--- src/rtl/display_sequencer_if.sv ---
// ---------------------------------------------------------------------------
// display_sequencer_if
//   Bundles the two source handshakes (req/data/ack for operand A and
//   result B) and the display-side outputs of display_sequencer.
//
//   Handshake: a source raises req_x with data_x and keeps data_x stable.
//   The sequencer answers with a 1-cycle ack_x pulse in the cycle after
//   the grant, which is when data_x has been captured. The source must
//   drop req_x after seeing ack_x; a req_x still high when the sequencer
//   next arbitrates counts as a new request.
//
//   master : request side (sources plus display observer)
//   slave  : the sequencer
//   state  : FSM state for observation (0 IDLE, 1 CONV, 2 HOLD)
// ---------------------------------------------------------------------------
interface display_sequencer_if;
  logic       req_a;
  logic [7:0] data_a;
  logic       ack_a;
  logic       req_b;
  logic [7:0] data_b;
  logic       ack_b;
  logic [3:0] dig0;
  logic [3:0] dig1;
  logic [3:0] dig2;
  logic       src;
  logic       busy;
  logic       hold;
  logic       done;
  logic [1:0] state;

  modport master (
    output req_a, data_a, req_b, data_b,
    input  ack_a, ack_b, dig0, dig1, dig2, src, busy, hold, done, state
  );

  modport slave (
    input  req_a, data_a, req_b, data_b,
    output ack_a, ack_b, dig0, dig1, dig2, src, busy, hold, done, state
  );
endinterface

--- src/rtl/display_sequencer.sv ---
// ---------------------------------------------------------------------------
// display_sequencer
//   Arbitrates operand entry (A) and ALU result (B) for a 3-digit
//   seven-segment display, converts the granted 8-bit value to BCD with a
//   serial double-dabble (one iteration per clock, 8 iterations) and holds
//   a freshly shown result for HOLD_MS milliseconds before operand entry
//   may take the display back. B always wins arbitration.
//
//   Optional feature macro: LEADING_BLANK_EN
//     When defined, leading zero digits are written as 4'hF (blank).
//
//   Parameters
//     CLK_DIV : clk cycles per 1 ms hold tick
//     HOLD_MS : result hold time in ms (0..4095), 0 disables hold
//
//   Ports
//     clk  : clock
//     rst  : synchronous, active-high reset
//     bus  : display_sequencer_if.slave
//            req_a/data_a/ack_a, req_b/data_b/ack_b  source handshakes
//            dig0/dig1/dig2  ones/tens/hundreds digits
//            src   source of shown digits (0 A, 1 B)
//            busy  high in CONV, hold high in HOLD
//            done  1-cycle pulse, first cycle new digits are visible
//            state FSM state for observation
// ---------------------------------------------------------------------------
module display_sequencer #(
  parameter int CLK_DIV = 16000,
  parameter int HOLD_MS = 2000
) (
  input logic               clk,
  input logic               rst,
  display_sequencer_if.slave bus
);

  typedef enum logic [1:0] {
    IDLE = 2'd0,
    CONV = 2'd1,
    HOLD = 2'd2
  } state_t;

  localparam int            PW        = (CLK_DIV > 1) ? $clog2(CLK_DIV) : 1;
  localparam logic [PW-1:0] PRESC_MAX = PW'(CLK_DIV - 1);
  localparam logic [11:0]   HOLD_LD   = 12'(HOLD_MS);

`ifdef LEADING_BLANK_EN
  localparam logic [11:0] DIG_RST = 12'hFF0;
`else
  localparam logic [11:0] DIG_RST = 12'h000;
`endif

  state_t        state_q,    state_d;
  logic [19:0]   shift_q,    shift_d;
  logic [2:0]    iter_q,     iter_d;
  logic          src_q,      src_d;
  logic          ack_a_q,    ack_a_d;
  logic          ack_b_q,    ack_b_d;
  logic          done_q,     done_d;
  logic [11:0]   dig_q,      dig_d;
  logic [PW-1:0] presc_q,    presc_d;
  logic [11:0]   hold_cnt_q, hold_cnt_d;

  logic          tick;
  logic [19:0]   step;

  // One double-dabble iteration: +3 on every BCD nibble >= 5, then shift.
  function automatic logic [19:0] dabble_step(input logic [19:0] r);
    logic [19:0] t;
    t = r;
    if (t[11:8]  >= 4'd5) t[11:8]  = t[11:8]  + 4'd3;
    if (t[15:12] >= 4'd5) t[15:12] = t[15:12] + 4'd3;
    if (t[19:16] >= 4'd5) t[19:16] = t[19:16] + 4'd3;
    return {t[18:0], 1'b0};
  endfunction

  // Leading-zero blanking; the ones digit is always shown.
  function automatic logic [11:0] blank_lead(input logic [11:0] bcd);
    logic [11:0] r;
    r = bcd;
`ifdef LEADING_BLANK_EN
    if (bcd[11:8] == 4'd0) begin
      r[11:8] = 4'hF;
      if (bcd[7:4] == 4'd0) r[7:4] = 4'hF;
    end
`endif
    return r;
  endfunction

  assign tick = (presc_q == PRESC_MAX);
  assign step = dabble_step(shift_q);

  // Prescaler runs regardless of state so hold ticks stay on a fixed grid.
  always_comb begin
    presc_d = tick ? '0 : presc_q + 1'b1;
  end

  always_comb begin
    state_d    = state_q;
    shift_d    = shift_q;
    iter_d     = iter_q;
    src_d      = src_q;
    ack_a_d    = 1'b0;
    ack_b_d    = 1'b0;
    done_d     = 1'b0;
    dig_d      = dig_q;
    hold_cnt_d = hold_cnt_q;

    case (state_q)
      IDLE: begin
        if (bus.req_b) begin
          ack_b_d = 1'b1;
          shift_d = {12'b0, bus.data_b};
          iter_d  = 3'd0;
          src_d   = 1'b1;
          state_d = CONV;
        end else if (bus.req_a) begin
          ack_a_d = 1'b1;
          shift_d = {12'b0, bus.data_a};
          iter_d  = 3'd0;
          src_d   = 1'b0;
          state_d = CONV;
        end
      end

      CONV: begin
        shift_d = step;
        iter_d  = iter_q + 3'd1;
        if (iter_q == 3'd7) begin
          // Last iteration: register the result of this step directly.
          dig_d  = blank_lead(step[19:8]);
          done_d = 1'b1;
          if (src_q && (HOLD_LD != 12'd0)) begin
            state_d    = HOLD;
            hold_cnt_d = HOLD_LD;
          end else begin
            state_d = IDLE;
          end
        end
      end

      HOLD: begin
        // A new result abandons the hold; req_a stays pending meanwhile.
        if (bus.req_b) begin
          ack_b_d = 1'b1;
          shift_d = {12'b0, bus.data_b};
          iter_d  = 3'd0;
          src_d   = 1'b1;
          state_d = CONV;
        end else if (tick) begin
          if (hold_cnt_q <= 12'd1) begin
            hold_cnt_d = 12'd0;
            state_d    = IDLE;
          end else begin
            hold_cnt_d = hold_cnt_q - 12'd1;
          end
        end
      end

      default: state_d = IDLE;
    endcase
  end

  always_ff @(posedge clk) begin
    if (rst) begin
      state_q    <= IDLE;
      shift_q    <= '0;
      iter_q     <= '0;
      src_q      <= 1'b0;
      ack_a_q    <= 1'b0;
      ack_b_q    <= 1'b0;
      done_q     <= 1'b0;
      dig_q      <= DIG_RST;
      presc_q    <= '0;
      hold_cnt_q <= '0;
    end else begin
      state_q    <= state_d;
      shift_q    <= shift_d;
      iter_q     <= iter_d;
      src_q      <= src_d;
      ack_a_q    <= ack_a_d;
      ack_b_q    <= ack_b_d;
      done_q     <= done_d;
      dig_q      <= dig_d;
      presc_q    <= presc_d;
      hold_cnt_q <= hold_cnt_d;
    end
  end

  assign bus.ack_a = ack_a_q;
  assign bus.ack_b = ack_b_q;
  assign bus.dig0  = dig_q[3:0];
  assign bus.dig1  = dig_q[7:4];
  assign bus.dig2  = dig_q[11:8];
  assign bus.src   = src_q;
  assign bus.busy  = (state_q == CONV);
  assign bus.hold  = (state_q == HOLD);
  assign bus.done  = done_q;
  assign bus.state = state_q;

endmodule
--- src/flat_wrapper.sv ---
// flat-port wrapper written by rule: the top's interface ports become plain ports
module display_sequencer_flat 
#(
  parameter int CLK_DIV = 16000,
  parameter int HOLD_MS = 2000
)
  (clk, rst, bus_req_a, bus_data_a, bus_req_b, bus_data_b, bus_ack_a, bus_ack_b, bus_dig0, bus_dig1, bus_dig2, bus_src, bus_busy, bus_hold, bus_done, bus_state);
  display_sequencer_if bus_i ();
  input logic clk;
  input logic rst;
  input wire logic [$bits(bus_i.req_a)-1:0] bus_req_a;
  input wire logic [$bits(bus_i.data_a)-1:0] bus_data_a;
  input wire logic [$bits(bus_i.req_b)-1:0] bus_req_b;
  input wire logic [$bits(bus_i.data_b)-1:0] bus_data_b;
  output wire logic [$bits(bus_i.ack_a)-1:0] bus_ack_a;
  output wire logic [$bits(bus_i.ack_b)-1:0] bus_ack_b;
  output wire logic [$bits(bus_i.dig0)-1:0] bus_dig0;
  output wire logic [$bits(bus_i.dig1)-1:0] bus_dig1;
  output wire logic [$bits(bus_i.dig2)-1:0] bus_dig2;
  output wire logic [$bits(bus_i.src)-1:0] bus_src;
  output wire logic [$bits(bus_i.busy)-1:0] bus_busy;
  output wire logic [$bits(bus_i.hold)-1:0] bus_hold;
  output wire logic [$bits(bus_i.done)-1:0] bus_done;
  output wire logic [$bits(bus_i.state)-1:0] bus_state;
  assign bus_i.req_a = bus_req_a;
  assign bus_i.data_a = bus_data_a;
  assign bus_i.req_b = bus_req_b;
  assign bus_i.data_b = bus_data_b;
  assign bus_ack_a = bus_i.ack_a;
  assign bus_ack_b = bus_i.ack_b;
  assign bus_dig0 = bus_i.dig0;
  assign bus_dig1 = bus_i.dig1;
  assign bus_dig2 = bus_i.dig2;
  assign bus_src = bus_i.src;
  assign bus_busy = bus_i.busy;
  assign bus_hold = bus_i.hold;
  assign bus_done = bus_i.done;
  assign bus_state = bus_i.state;
  display_sequencer #(.CLK_DIV(CLK_DIV), .HOLD_MS(HOLD_MS)) u_core (.clk(clk), .rst(rst), .bus(bus_i));
endmodule
--- config.mk ---
export PLATFORM = ihp-sg13g2
export DESIGN_NAME = display_sequencer_flat
export DESIGN_NICKNAME = d
export VERILOG_FILES = /design/src/rtl/display_sequencer_if.sv /design/src/rtl/display_sequencer.sv /design/src/flat_wrapper.sv
export SDC_FILE = /design/constraint.sdc
export NUM_CORES = 1
export LEC_CHECK = 0
export ABC_CLOCK_PERIOD_IN_PS = 2600
export BUFFER_PORTS_ARGS = -buffer_cell sg13g2_buf_2
export CAP_MARGIN = 5
export CORE_UTILIZATION = 42
export CTS_CLUSTER_DIAMETER = 30
export CTS_CLUSTER_SIZE = 4
export DETAILED_ROUTE_END_ITERATION = 10
export PLACE_DENSITY = 0.74
export REMOVE_ABC_BUFFERS = 1
export SLEW_MARGIN = 40
export SYNTH_ARGS = -nofsm -noshare
export SYNTH_HDL_FRONTEND = slang
export SYNTH_SLANG_ARGS = --single-unit
export TNS_END_PERCENT = 1
--- constraint.sdc ---
create_clock -name clk -period 2.6 [get_ports clk]
set_input_delay 0.39 -clock clk [delete_from_list [all_inputs] [get_ports clk]]
set_output_delay 0.39 -clock clk [all_outputs]
set_load 0.05 [all_outputs]
; ---- Word-level counts from Yosys, hierarchy flattened
; Index checks and enable logic that the tools add are counted.
[totals]
input_bits = 20
regBits = 67
[op_classes]
eq_ne = 12
order_cmp = 4
muxes = 32
add_sub_neg = 6
reduce_logical = 14
bitwise_logic = 3
[ops]
columns = op, count
row1 = 2-to-1 mux 12 bit, 5
row2 = 2-to-1 mux 20 bit, 3
row3 = case mux 20 bit (3 select lines), 1
row4 = case mux 12 bit (2 select lines), 1
row5 = adder 14 x 1 -> 14 bit (second input constant), 1
row6 = equality test 14 bit (second input constant), 1
row7 = 2-to-1 mux 2 bit, 7
row8 = greater-or-equal comparator 4 x 3 -> 1 bit (second input constant), 3
row9 = <= comparator 12 x 1 -> 1 bit (second input constant), 1
row10 = 2-to-1 mux 3 bit, 4
row11 = subtractor 12 x 1 -> 12 bit (second input constant), 1
row12 = case mux 3 bit (3 select lines), 1
row13 = adder 4 x 2 -> 4 bit (second input constant), 2
row14 = 2-to-1 mux 4 bit, 2
row15 = OR reduction 2 bit, 4
row16 = 2-to-1 mux 1 bit, 6
row17 = != test 2 x 1 -> 1 bit (second input constant), 3
row18 = != test 3 x 2 -> 1 bit (second input constant), 2
row19 = case mux 2 bit (3 select lines), 1
row20 = AND reduction 3 bit, 2
row21 = AND reduction 5 bit, 1
row22 = != test 2 bit (second input constant), 2
row23 = AND reduction 4 bit, 1
row24 = nonzero test 2 bit, 2
row25 = 12 further kinds, 14

; ---- Logic depth before layout (Yosys ltp)
; Gate-level depths: netlist (run 1).
[depth]
word_depth = 5
mapped_depth = 8
mapped_depth_nobuf = 7

; ---- Worst setup path after synthesis (run 1)
; Ideal clock, no wire load.
[synth_timing]
path_kind = reg2reg
from = reg u_core.state_q[1] (netlist: u_core.bus.state[1])
to = reg u_core.hold_cnt_q[2]
n_path_buf = 0
arrival_time_ns = 1.303
path_slack_ns = 1.169
path_stages_with_launch = 6
path_cell_list = dfrbpq_1 > nor2b_2 > nand2b_2 > nor4_2 > a21oi_1 > nor3_2
[synth_between]
elab_chain_len = 3
[synth_lines]
columns = element, line_no
row1 = start: declaration, display_sequencer.sv:52  ; state_t state_q, state_d;
row2 = start signal: assignment, display_sequencer.sv:176  ; state_q <= state_d;
row3 = equality test 2 bit *, -
row4 = named net bus_hold, flat_wrapper.sv:22  ; output wire logic [$bits(bus_i.hold)-1:0] bus_hold;
row5 = != test 2 x 1 -> 1 bit (no source line) (tied with other cells), -
row6 = AND reduction 5 bit (no source line), -
row7 = end signal: assignment, display_sequencer.sv:185  ; hold_cnt_q <= hold_cnt_d;
row8 = end: declaration, display_sequencer.sv:61  ; logic [11:0] hold_cnt_q, hold_cnt_d;
; The timed path passes the listed nets; every way through them passes the cells marked *.
; A chain may end at the register's enable or synchronous reset.

; ---- Worst setup path in the final report (run 1)
[layout_timing]
from = reg u_core.state_q[0] (netlist: u_core.bus.state[0])
to = reg u_core.shift_q[11]
[layout_between]
elab_chain_len = 3
[layout_lines]
columns = element, line_no
row1 = equality test 2 bit (tied with other cells), display_sequencer.sv:108  ; case (state_q)
row2 = != test 2 bit (no source line) (tied with other cells), -
row3 = AND reduction 3 bit (no source line), -
row4 = end signal: assignment, display_sequencer.sv:177  ; shift_q <= shift_d;
row5 = end: declaration, display_sequencer.sv:53  ; logic [19:0] shift_q, shift_d;
; Parallel ways exist; a longest one is shown, timed or not.

==> key figures, run 1 <==
STA
  – Max frequency: 607 MHz
  – Max-fanout violation count: 1
  – Max Slew Vio Count: 0
  – Fin. Hold Viols: 0
  – Setup tns final: 0 ns
  – Final setup fails: 0
  – PnR worst setup slack: 0.951 ns
  – Tmin final: 1.65 ns
  – Final period utilization: 63.4%
  – Worst hold margin: 0.238 ns
  – Worst-Margin Slew: 0.387 ns
  – Slew HR: 84.5%
  – Layout Skew: 0.00278 ns
  – RSZ-0062 raised after global routing: no

Floorplan
  – Die Y: 158 um
  – Die Wd: 158 um
  – Initial Util: 42.9%
  – # IOs: 40
  – Die ar.: 0.0250 mm2
  – Core Region: 0.0148 mm2
  – Site Rows: 32
  – Tap cells: 0

Final layout
  – NumNets Final: 544
  – Most frequent cells in the layout: 67 x dfrbpq_1, 67 x tiehi, 60 x nor2_1, 39 x buf_2
  – Layout area overhead: 20.4%
  – Post-Layout Cell Count: 535
  – Fraction of layout cells with a size suffix above 1: 12.3%
  – Fin area: 0.00766 mm2
  – Ant diodes: 0
  – Layout Utilization: 51.7%
  – Fillers: 851

Global routing
  – GRT Overall Usage: 6.46%
  – First-pass GRT wire length: 18700 um
  – Grt Metal4 use: 0.183%
  – Initial antenna violation count: 0
  – GRT busiest layer: Metal2
  – Grt ovf: 0
  – Metal2 Track Usage GR: 16.8%
  – Largest net degree at the start of global routing: 17
  – Via count of the first global-routing pass: 3167
  – Metal3 Usage GRT: 9.69%

Logic synthesis
  – Post-synth cell types: 34
  – Simple-gate share of the synthesized area: 23.7%
  – Mux share of post-synthesis cell area: 0.856%
  – Synthesized area: 0.00636 mm2
  – XOR/XNOR share of the synthesized area: 3.43%
  – Post-synth top flop: dfrbpq_1
  – Post-Syn Instances: 398
  – Yosys warnings: 1
  – Main combinational cell family by area after synthesis: simple AND/OR/NAND/NOR gates
  – Sequential area share after synthesis: 51.6%
  – Synthesized area per cell: 16.0 um2
  – Compound-Gate Fraction of Synth Area: 16.3%
  – Seq cells post-synth: 67

Critical path
  – Setup crit end kind: register
  – Critical path type: reg2reg
  – Worst-path fanout max: 8
  – Startpoint Class: register
  – Critical path data arrival time: 1.85 ns
  – Worst endpoint required time: 2.80 ns

Run status
  – Failing checks: max-fanout violations
  – Status: finished with violations

Routing
  – Routed vias/inst: 5.76
  – Final antenna-violating net count: 0
  – DR iter-0 viols: 170
  – Detailed Route WL: 11200 um
  – DRC viols: 0
  – Detailed-router iteration count before antenna repair: 4
  – Via Count: 3084
  – WL/cell: 21.0 um

Placement
  – Worst slack, placed: 0.983 ns
  – Final Wtd Congestion: 0.485
  – DP Area: 0.00719 mm2
  – PortBufs: 39
  – Dpl cells: 505
  – Dpl hpwl: 8530 um

Pwr
  – Power, Total: 2.29 mW
  – Leakage: 480 nW
  – Worst vdd ir: 4320 uV
  – Power per cell area: 299 mW/mm2

Clock tree
  – Root buf cell: buf_4
  – Htree depth: 4
  – CTS tree: built
  – Hold-fix buffer count after cts: 0
  – TritonCTS Buffers: 17
  – Clk slew on worst S/H paths: 0.03 ns
  – Worst-case clock buffer depth: 2
  – Sink Count: 67
  – Post-cts gate resize count: 0
  – Clk Latency, worst-skew pair: 0.33 ns
  – Post-CTS Setup Bufs: 0

Worst hold path
  – Hold Path Class: in2reg

Flow run
  – Max Cap Violations: 0
==> worst max-delay path: stages (launching register included) <==
cell	delay, ns
dfrbpq_1	0.21
buf_1	0.14
buf_1	0.19
inv_1	0.09
a22oi_1	0.28
buf_1	0.22
buf_1	0.20
o21ai_1	0.11
a21oi_1	0.08
==> final timing paths <==
path                  startpoint                  to  slack (ns)  cells after the start
max          u_core.bus.state[0]  u_core.shift_q[11]        0.95                      8
min                          rst     u_core.dig_q[9]        0.24                      2
max reg2reg  u_core.bus.state[0]  u_core.shift_q[11]        0.95                      8
min reg2reg      u_core.dig_q[0]     u_core.dig_q[0]        0.30                      2
==> registers in the layout (all words and copies together), names as in the netlist <==
| register | count |
|---|---|
| u_core.bus.ack_a | 1 |
| u_core.bus.ack_b | 1 |
| u_core.bus.done | 1 |
| u_core.bus.src | 1 |
| u_core.bus.state | 2 |
| u_core.dig_q | 12 |
| u_core.hold_cnt_q | 12 |
| u_core.iter_q | 3 |
| u_core.presc_q | 14 |
| u_core.shift_q | 20 |
==> synth_stat cells, types with 2 or more instances <==
library cell	number	area share (%)
and4_1	3	0.69
buf_2	2	0.29
nor4_1	3	0.51
a21o_1	6	1.2
nor4_2	2	0.69
buf_1	19	2.2
xnor2_1	6	1.4
nor2_1	60	6.9
or2_1	2	0.29
nor3_1	14	2.0
a21oi_1	28	4.0
dfrbpq_1	67	52
nand3_1	10	1.4
mux2_1	3	0.86
nand3b_1	4	0.80
a22oi_1	22	3.8
nor2b_1	3	0.43
nand4_1	3	0.51
and2_1	9	1.3
and4_2	2	0.51
inv_1	12	1.0
nand2b_1	17	2.4
o21ai_1	37	5.3
inv_2	2	0.23
xor2_1	9	2.1
nand2_1	37	4.2
a221oi_1	9	2.1
==> report_power, final <==
group,switching [mW],internal [mW]
sequential,0.00952,1.42
clock,0.290,0.478
combinational,0.0644,0.0337
total,0.364,1.93
==> layer usage <==
layer	wire [um]	share of wire, %
Metal2	6290	56
Metal3	4700	42
Metal4	249	2.2
Metal5	3	0.027
==> cell families (layout without fill, tap and decap cells) <==
kind of cell | count (synthesis) | count (layout)
muxes | 3 | 3
and+or+nand+nor | 174 | 174
DFF | 67 | 67
buffers and inverters | 36 | 107
other | 1 | 67
xor gates and xnor gates | 15 | 15
AOI/OAI and AO/OA | 102 | 102
==> layout make-up <==
class	instances	area, um2	share of cell area [%]
inverter	14	79.8	1.04
clock inverter	13	70.8	0.924
clock buffer	17	392	5.12
tie	67	486	6.35
multi-input combinational	294	2820	36.8
sequential	67	3280	42.9
timing repair buffer	63	528	6.90
Note: power is estimated with default switching activity, not from simulation.
==> run 2: changes to the inputs <==
Settings changed: ABC_AREA set to 1, ABC_CLOCK_PERIOD_IN_PS 2600 to 1650.
Clock period 2.6 ns to 1.65 ns, I/O delays scaled along.
==> run 2 against run 1 <==
  * Clock-buffer cell count unchanged
  * Area after synthesis is 0.83% lower
  * Critical endpoint is now bus_busy
  * First-iteration DRC count decreased by 29%
  * The flow still finishes with violations (max-fanout violations)
  * Non-clock buffer count down 1
  * Worst hold slack got worse by 0.14 ns
  * Sequential share of layout area increased by 0.23 points
  * Synthesized cell count is 4.0% higher
  * Register-to-register slack lost 0.67 ns
  * Clock skew up 0.0021 ns
  * Die area is 0.64% lower
  * Largest cell class unchanged
  * Sequential power increased by 64%
  * Utilization fell by 0.079 points
  * Largest power group unchanged
==> key figures, run 2 <==
Routing
  – Detailed Route WL: 11200 um (-0.61%)
  – DR iter-0 viols: 121 (-29%)
  – Routed vias/inst: 5.42 (-5.9%)
  – Via Count: 3031 (-1.7%)
  – Final antenna-violating net count: 0 (unchanged)
  – Detailed-router iteration count before antenna repair: 4 (unchanged)
  – DRC viols: 0 (unchanged)
  – WL/cell: 20.0 um (-4.9%)

Worst hold path
  – Hold Path Class: in2reg
  – Hold Path Sink: u_core.shift_q[1]
  – Hold depth: 2 (unchanged)
  – Worst Hold Launch: rst

Critical path
  – Reg2reg setup slack: 0.28 ns (-0.67 ns)
  – Critical path data arrival time: 1.26 ns (-0.59 ns)
  – Critical path type: reg2out
  – Worst-path fanout max: 7 (-1)
  – Setup crit end kind: output pin
  – R2R Path Start: u_core.bus.state[0]
  – R2R Path End: u_core.hold_cnt_q[1]
  – Worst endpoint required time: 1.40 ns (-1.40 ns)
  – FF-to-FF path depth: 9 (+1)
  – Startpoint Class: register
  – Critical path launch point: u_core.bus.state[0]

Final layout
  – Ant diodes: 0 (unchanged)
  – Top Registers: u_core.shift_q (20), u_core.presc_q (14)
  – Fin area: 0.00762 mm2 (-0.55%)
  – Largest register FFs: 20 (unchanged)
  – Layout area overhead: 20.8%
  – Layout Utilization: 51.6% (-0.079 points)
  – NumNets Final: 568 (+4.4%)
  – Sequential Area: 0.00328 mm2 (unchanged)
  – Largest Register: u_core.shift_q
  – Area of the multi-input gates: 0.00258 mm2 (-8.6%)
  – Most frequent cells in the layout: 67 x dfrbpq_1, 67 x tiehi, 60 x inv_1, 53 x a21oi_1, 49 x nor2_1
  – Fraction of layout cells with a size suffix above 1: 14.8% (+2.5 points)
  – Post-Layout Cell Count: 559 (+4.5%)
  – Fillers: 875 (+2.8%)

STA
  – Max frequency: 664 MHz
  – Worst hold margin: 0.0999 ns (-0.139 ns)
  – Tmin final: 1.51 ns
  – Slew HR: 89.4% (+4.8 points)
  – Max-fanout violation count: 1 (unchanged)
  – Max Slew Vio Count: 0 (unchanged)
  – Final period utilization: 91.3%
  – RSZ-0062 raised after global routing: no
  – Layout Skew: 0.00488 ns (+0.00209 ns)
  – Final setup fails: 0 (unchanged)
  – PnR worst setup slack: 0.144 ns (-0.807 ns)
  – Fin. Hold Viols: 0 (unchanged)
  – Worst-Margin Slew: 0.267 ns (-0.120 ns)
  – Setup tns final: 0 ns (unchanged)

Logic synthesis
  – Yosys warnings: 1 (unchanged)
  – Area fraction of the dominant cell type after synthesis: 52.1% (+0.43 points)
  – Ranking of synthesized cells by area: dfrbpq_1 52%, a21oi_1 7.6%, nor2_1 5.6%
  – Post-synth cell types: 30 (-12%)
  – Area leader, netlist: dfrbpq_1
  – Post-synth top cells: 67 x dfrbpq_1, 53 x a21oi_1, 49 x nor2_1, 47 x inv_1, 44 x nand2_1
  – Synthesized area per cell: 15.2 um2 (-4.7%)
  – Most frequent cell after synthesis: dfrbpq_1
  – Synthesized area: 0.00631 mm2 (-0.83%)
  – Post-synth top flop: dfrbpq_1
  – Seq cells post-synth: 67 (unchanged)
  – Post-Syn Instances: 414 (+4.0%)
  – Sequential area share after synthesis: 52.1% (+0.43 points)

Pwr
  – Worst vdd ir: 7770 uV (+80%)
  – Leakage: 474 nW (-1.1%)
  – Power per cell area: 534 mW/mm2 (+78%)
  – Power, Total: 4.06 mW (+77%)

Placement
  – Worst slack, placed: 0.304 ns (-0.680 ns)
  – Dpl hpwl: 8710 um (+2.2%)
  – Dpl cells: 529 (+4.8%)
  – Final Wtd Congestion: 0.512 (+5.6%)
  – PortBufs: 39 (unchanged)
  – DP Area: 0.00715 mm2 (-0.61%)

Floorplan
  – Core Region: 0.0147 mm2 (-0.39%)
  – Site Rows: 32 (unchanged)
  – Die Wd: 158 um (-0.32%)
  – # IOs: 40 (unchanged)
  – Tap cells: 0 (unchanged)
  – Die Y: 158 um (-0.32%)
  – Initial Util: 42.8% (-0.19 points)
  – Die ar.: 0.0248 mm2 (-0.64%)

Clock tree
  – Hold-fix buffer count after cts: 0 (unchanged)
  – Post-CTS Setup Bufs: 0 (unchanged)
  – CTS tree: built
  – TritonCTS Buffers: 17 (unchanged)
  – Sink Count: 67 (unchanged)
  – Clk Latency, worst-skew pair: 0.33 ns (about the same)
  – Worst-case clock buffer depth: 2 (unchanged)
  – Root buf cell: buf_4
  – Clk slew on worst S/H paths: 0.03 ns (about the same)
  – Htree depth: 4 (unchanged)

Global routing
  – Via count of the first global-routing pass: 3120 (-1.5%)
  – GRT Overall Usage: 6.65% (+0.19 points)
  – Largest net degree at the start of global routing: 17 (unchanged)
  – Initial antenna violation count: 0 (unchanged)
  – Grt ovf: 0 (unchanged)
  – First-pass GRT wire length: 18700 um (about the same)

Run status
  – Failing checks: max-fanout violations
  – Status: finished with violations

Flow run
  – Max Cap Violations: 0 (unchanged)
-- run 2: changes by cell type after synthesis, sizes merged, moves of 8 or more --
| cell | before | now |
|---|---|---|
| nand2b | 18 | 10 |
| nand2 | 37 | 51 |
| a22oi | 22 | 11 |
| inv | 14 | 51 |
| a21oi | 28 | 55 |
| buf | 22 | 13 |
| nor2b | 4 | 13 |
| xor2 | 9 | 1 |
-- run 2: cell families after synthesis --
group | Yosys count | share of synthesized area, %
AND/OR/NAND/NOR | 170 | 23.1
XOR/XNOR | 8 | 1.84
other | 1 | 0.115
multiplexers | 2 | 0.576
flip-flops | 67 | 52.1
buffers and inverters | 64 | 6.96
AO/OA/AOI/OAI | 102 | 15.3
-- run 2: what timing repair did --
item                                    4_1_cts  5_1_grt
endpoints found under the setup margin        0        1
hold endpoints to repair                      0        0
gates resized for setup                       0        1
-- run 2: cell type report --
class / count / area share (%)
multi-input combinational: 282 / 33.8
sequential: 67 / 43.1
tie: 67 / 6.39
timing repair buffer: 62 / 6.86
inverter: 51 / 3.74
clock inverter: 13 / 0.929
clock buffer: 17 / 5.15
-- run 2: worst max-delay path, stage by stage, from the launching register on --
cell and delay, ns:
dfrbpq_1 0.24, inv_1 0.06, nor2_2 0.14, buf_1 0.18
buf_2 0.15, buf_2 0.16
-- run 2: worst max path at each step --
stage	end	depth (start not counted)
global route	bus_busy	5
detailed placement	u_core.hold_cnt_q[1]	9
global placement	u_core.hold_cnt_q[1]	10
CTS	bus_busy	5
finish	bus_busy	5
floorplan	u_core.hold_cnt_q[0]	9
-- run 2: layer usage --
layer	vias to the layer above	track usage, %	wire [um]
Metal1	1630	-	-
Metal2	1355	16.8	6160
Metal3	44	10.5	4810
Metal4	2	0	194
Metal5	-	0	7
-- run 2: power by group --
group          switching, mW  total (mW)  internal [mW]
clock                  0.478        1.23          0.753
sequential            0.0415        2.35           2.31
combinational          0.324       0.481          0.157
total                  0.843        4.06           3.22
==> run 3: changes to the inputs <==
Settings changed: ABC_AREA 1 to 0, ABC_CLOCK_PERIOD_IN_PS 1650 to 1500.
Clock period 1.65 ns to 1.5 ns, I/O delays scaled along.
==> run 3 against run 2 <==
  * The flow still finishes with violations (max-fanout violations)
  * First-iteration DRC count increased by 79%
  * Combinational power shrank 64%
  * Sequential power up 5%
  * Die area up 0.65%
  * Clock skew fell by 0.0016 ns
  * Sequential cell count unchanged
  * Global-route usage decreased by 0.33 points
  * Critical path type unchanged
  * Largest power group unchanged
==> key figures, run 3 (synthesis gave the netlist of run 1 again) <==
Routing
  – Via Count: 3087 (+1.8%)
  – DRC viols: 0 (unchanged)
  – Routed vias/inst: 5.67 (+4.7%)
  – Detailed Route WL: 10900 um (-2.4%)
  – Detailed-router iteration count before antenna repair: 4 (unchanged)
  – DR iter-0 viols: 217 (+79%)
  – WL/cell: 20.1 um (+0.31%)
  – Final antenna-violating net count: 0 (unchanged)

STA
  – Max frequency: 733 MHz
  – Fin. Hold Viols: 0 (unchanged)
  – Max-fanout violation count: 1 (unchanged)
  – Worst hold margin: 0.0611 ns (-0.0388 ns)
  – Setup tns final: 0 ns (unchanged)
  – PnR worst setup slack: 0.137 ns (-0.00735 ns)
  – Worst-Margin Slew: 0.385 ns (+0.118 ns)
  – RSZ-0062 raised after global routing: no
  – Layout Skew: 0.00330 ns (-0.00158 ns)
  – Final setup fails: 0 (unchanged)
  – Tmin final: 1.36 ns
  – Max Slew Vio Count: 0 (unchanged)
  – Slew HR: 84.7% (-4.7 points)
  – Final period utilization: 90.9%

Critical path
  – Worst endpoint required time: 1.27 ns (-0.13 ns)
  – Worst path cell trace: inv_2, nand2_1, inv_2, buf_2, buf_4
  – Setup crit end kind: output pin
  – Sum of buffers and inverters on the critical path: 4 (unchanged)
  – Critical path type: reg2out
  – CP most frequent cell: inv_2
  – Slowest cell on the critical path: dfrbpq_1
  – Startpoint Class: register
  – Critical path data arrival time: 1.14 ns (-0.12 ns)
  – Worst path max stage delay: 0.22 ns (-0.02 ns)
  – Crit-path leading delay family: buffers and inverters
  – Worst-path fanout max: 8 (+1)

Clock tree
  – Htree depth: 4 (unchanged)
  – Root buf cell: buf_4
  – Worst-case clock buffer depth: 2 (unchanged)
  – Clk Latency, worst-skew pair: 0.33 ns (about the same)
  – Sink Count: 67 (unchanged)
  – CTS tree: built
  – TritonCTS Buffers: 17 (unchanged)
  – Clk slew on worst S/H paths: 0.03 ns (about the same)
  – Hold-fix buffer count after cts: 0 (unchanged)

Final layout
  – Largest Register: u_core.shift_q
  – Ant diodes: 0 (unchanged)
  – Most frequent cells in the layout: 67 x dfrbpq_1, 67 x tiehi, 60 x nor2_1, 39 x buf_2
  – Layout area overhead: 21.6%
  – Top Registers: u_core.shift_q (20), u_core.presc_q (14)
  – Largest register FFs: 20 (unchanged)
  – NumNets Final: 553 (-2.6%)
  – Fin area: 0.00773 mm2 (+1.5%)
  – Fraction of layout cells with a size suffix above 1: 12.3% (-2.5 points)
  – Fillers: 870 (-0.57%)

Placement
  – PortBufs: 39 (unchanged)
  – Worst slack, placed: 0.175 ns (-0.128 ns)
  – Final Wtd Congestion: 0.464 (-9.4%)
  – DP Area: 0.00726 mm2 (+1.5%)
  – Dpl hpwl: 8530 um (-2.1%)

Global routing
  – First-pass GRT wire length: 18200 um (-2.9%)
  – Initial antenna violation count: 0 (unchanged)
  – Via count of the first global-routing pass: 3073 (-1.5%)
  – Largest net degree at the start of global routing: 17 (unchanged)
  – Grt ovf: 0 (unchanged)
  – GRT Overall Usage: 6.31% (-0.33 points)

Run status
  – Status: finished with violations
  – Failing checks: max-fanout violations

Floorplan
  – Initial Util: 42.9% (+0.19 points)
  – Site Rows: 32 (unchanged)
  – Die Y: 158 um (+0.32%)
  – Die ar.: 0.0250 mm2 (+0.65%)
  – # IOs: 40 (unchanged)
  – Core Region: 0.0148 mm2 (+0.39%)
  – Tap cells: 0 (unchanged)
  – Die Wd: 158 um (+0.32%)

Pwr
  – Power per cell area: 515 mW/mm2 (-3.4%)
  – Leakage: 470 nW (-0.86%)
  – Worst vdd ir: 6010 uV (-23%)

Flow run
  – Max Cap Violations: 0 (unchanged)

Worst hold path
  – Hold Path Class: in2reg
run 3: metrics by stage:
step / instances / util, % / total power, mW
floorplan: 442 / - / 2.59
global placement: 514 / 49.0 / 2.66
detailed placement: 514 / 49.0 / 2.67
CTS: 544 / 52.2 / 4.01
global route: 544 / 52.2 / 4.12
finish: 544 / 52.2 / 3.98
run 3: worst paths after layout:
kind                       startpoint              endpoint  slack (ns)  cells after the start
setup / recovery  u_core.bus.state[1]              bus_busy        0.14                      5
hold / removal                    rst     u_core.presc_q[4]        0.06                      2
setup reg to reg    u_core.presc_q[0]  u_core.hold_cnt_q[3]        0.15                      5
hold reg to reg       u_core.dig_q[5]       u_core.dig_q[5]        0.30                      2
run 3: what timing repair did:
action | CTS | global route
setup buffers | 0 | 0
gates resized for setup | 0 | 2
endpoints found under the setup margin | 0 | 1
run 3: area by class of cell:
cell class / count / area, um2 / share of cell area (%)
clock inverters: 13 / 70.8 / 0.915
flip-flops and latches: 67 / 3280 / 42.5
inverters: 14 / 79.8 / 1.03
tie cells: 67 / 486 / 6.29
clock buffers: 17 / 392 / 5.07
repair buffers: 72 / 601 / 7.77
multi-input cells: 294 / 2820 / 36.5
run 3: power breakdown:
group,total (mW),switching [mW],internal [mW]
clock network,1.34,0.509,0.829
logic,0.175,0.112,0.0623
registers,2.47,0.0158,2.45
total,3.98,0.637,3.35
run 3: metal layers:
metal / track usage (%) / wire length [um] / vias up
Metal1: - / - / 1657
Metal2: 16.6 / 5970 / 1339
Metal3: 9.35 / 4520 / 88
Metal4: 0.128 / 406 / 3
Metal5: 0 / 10 / -
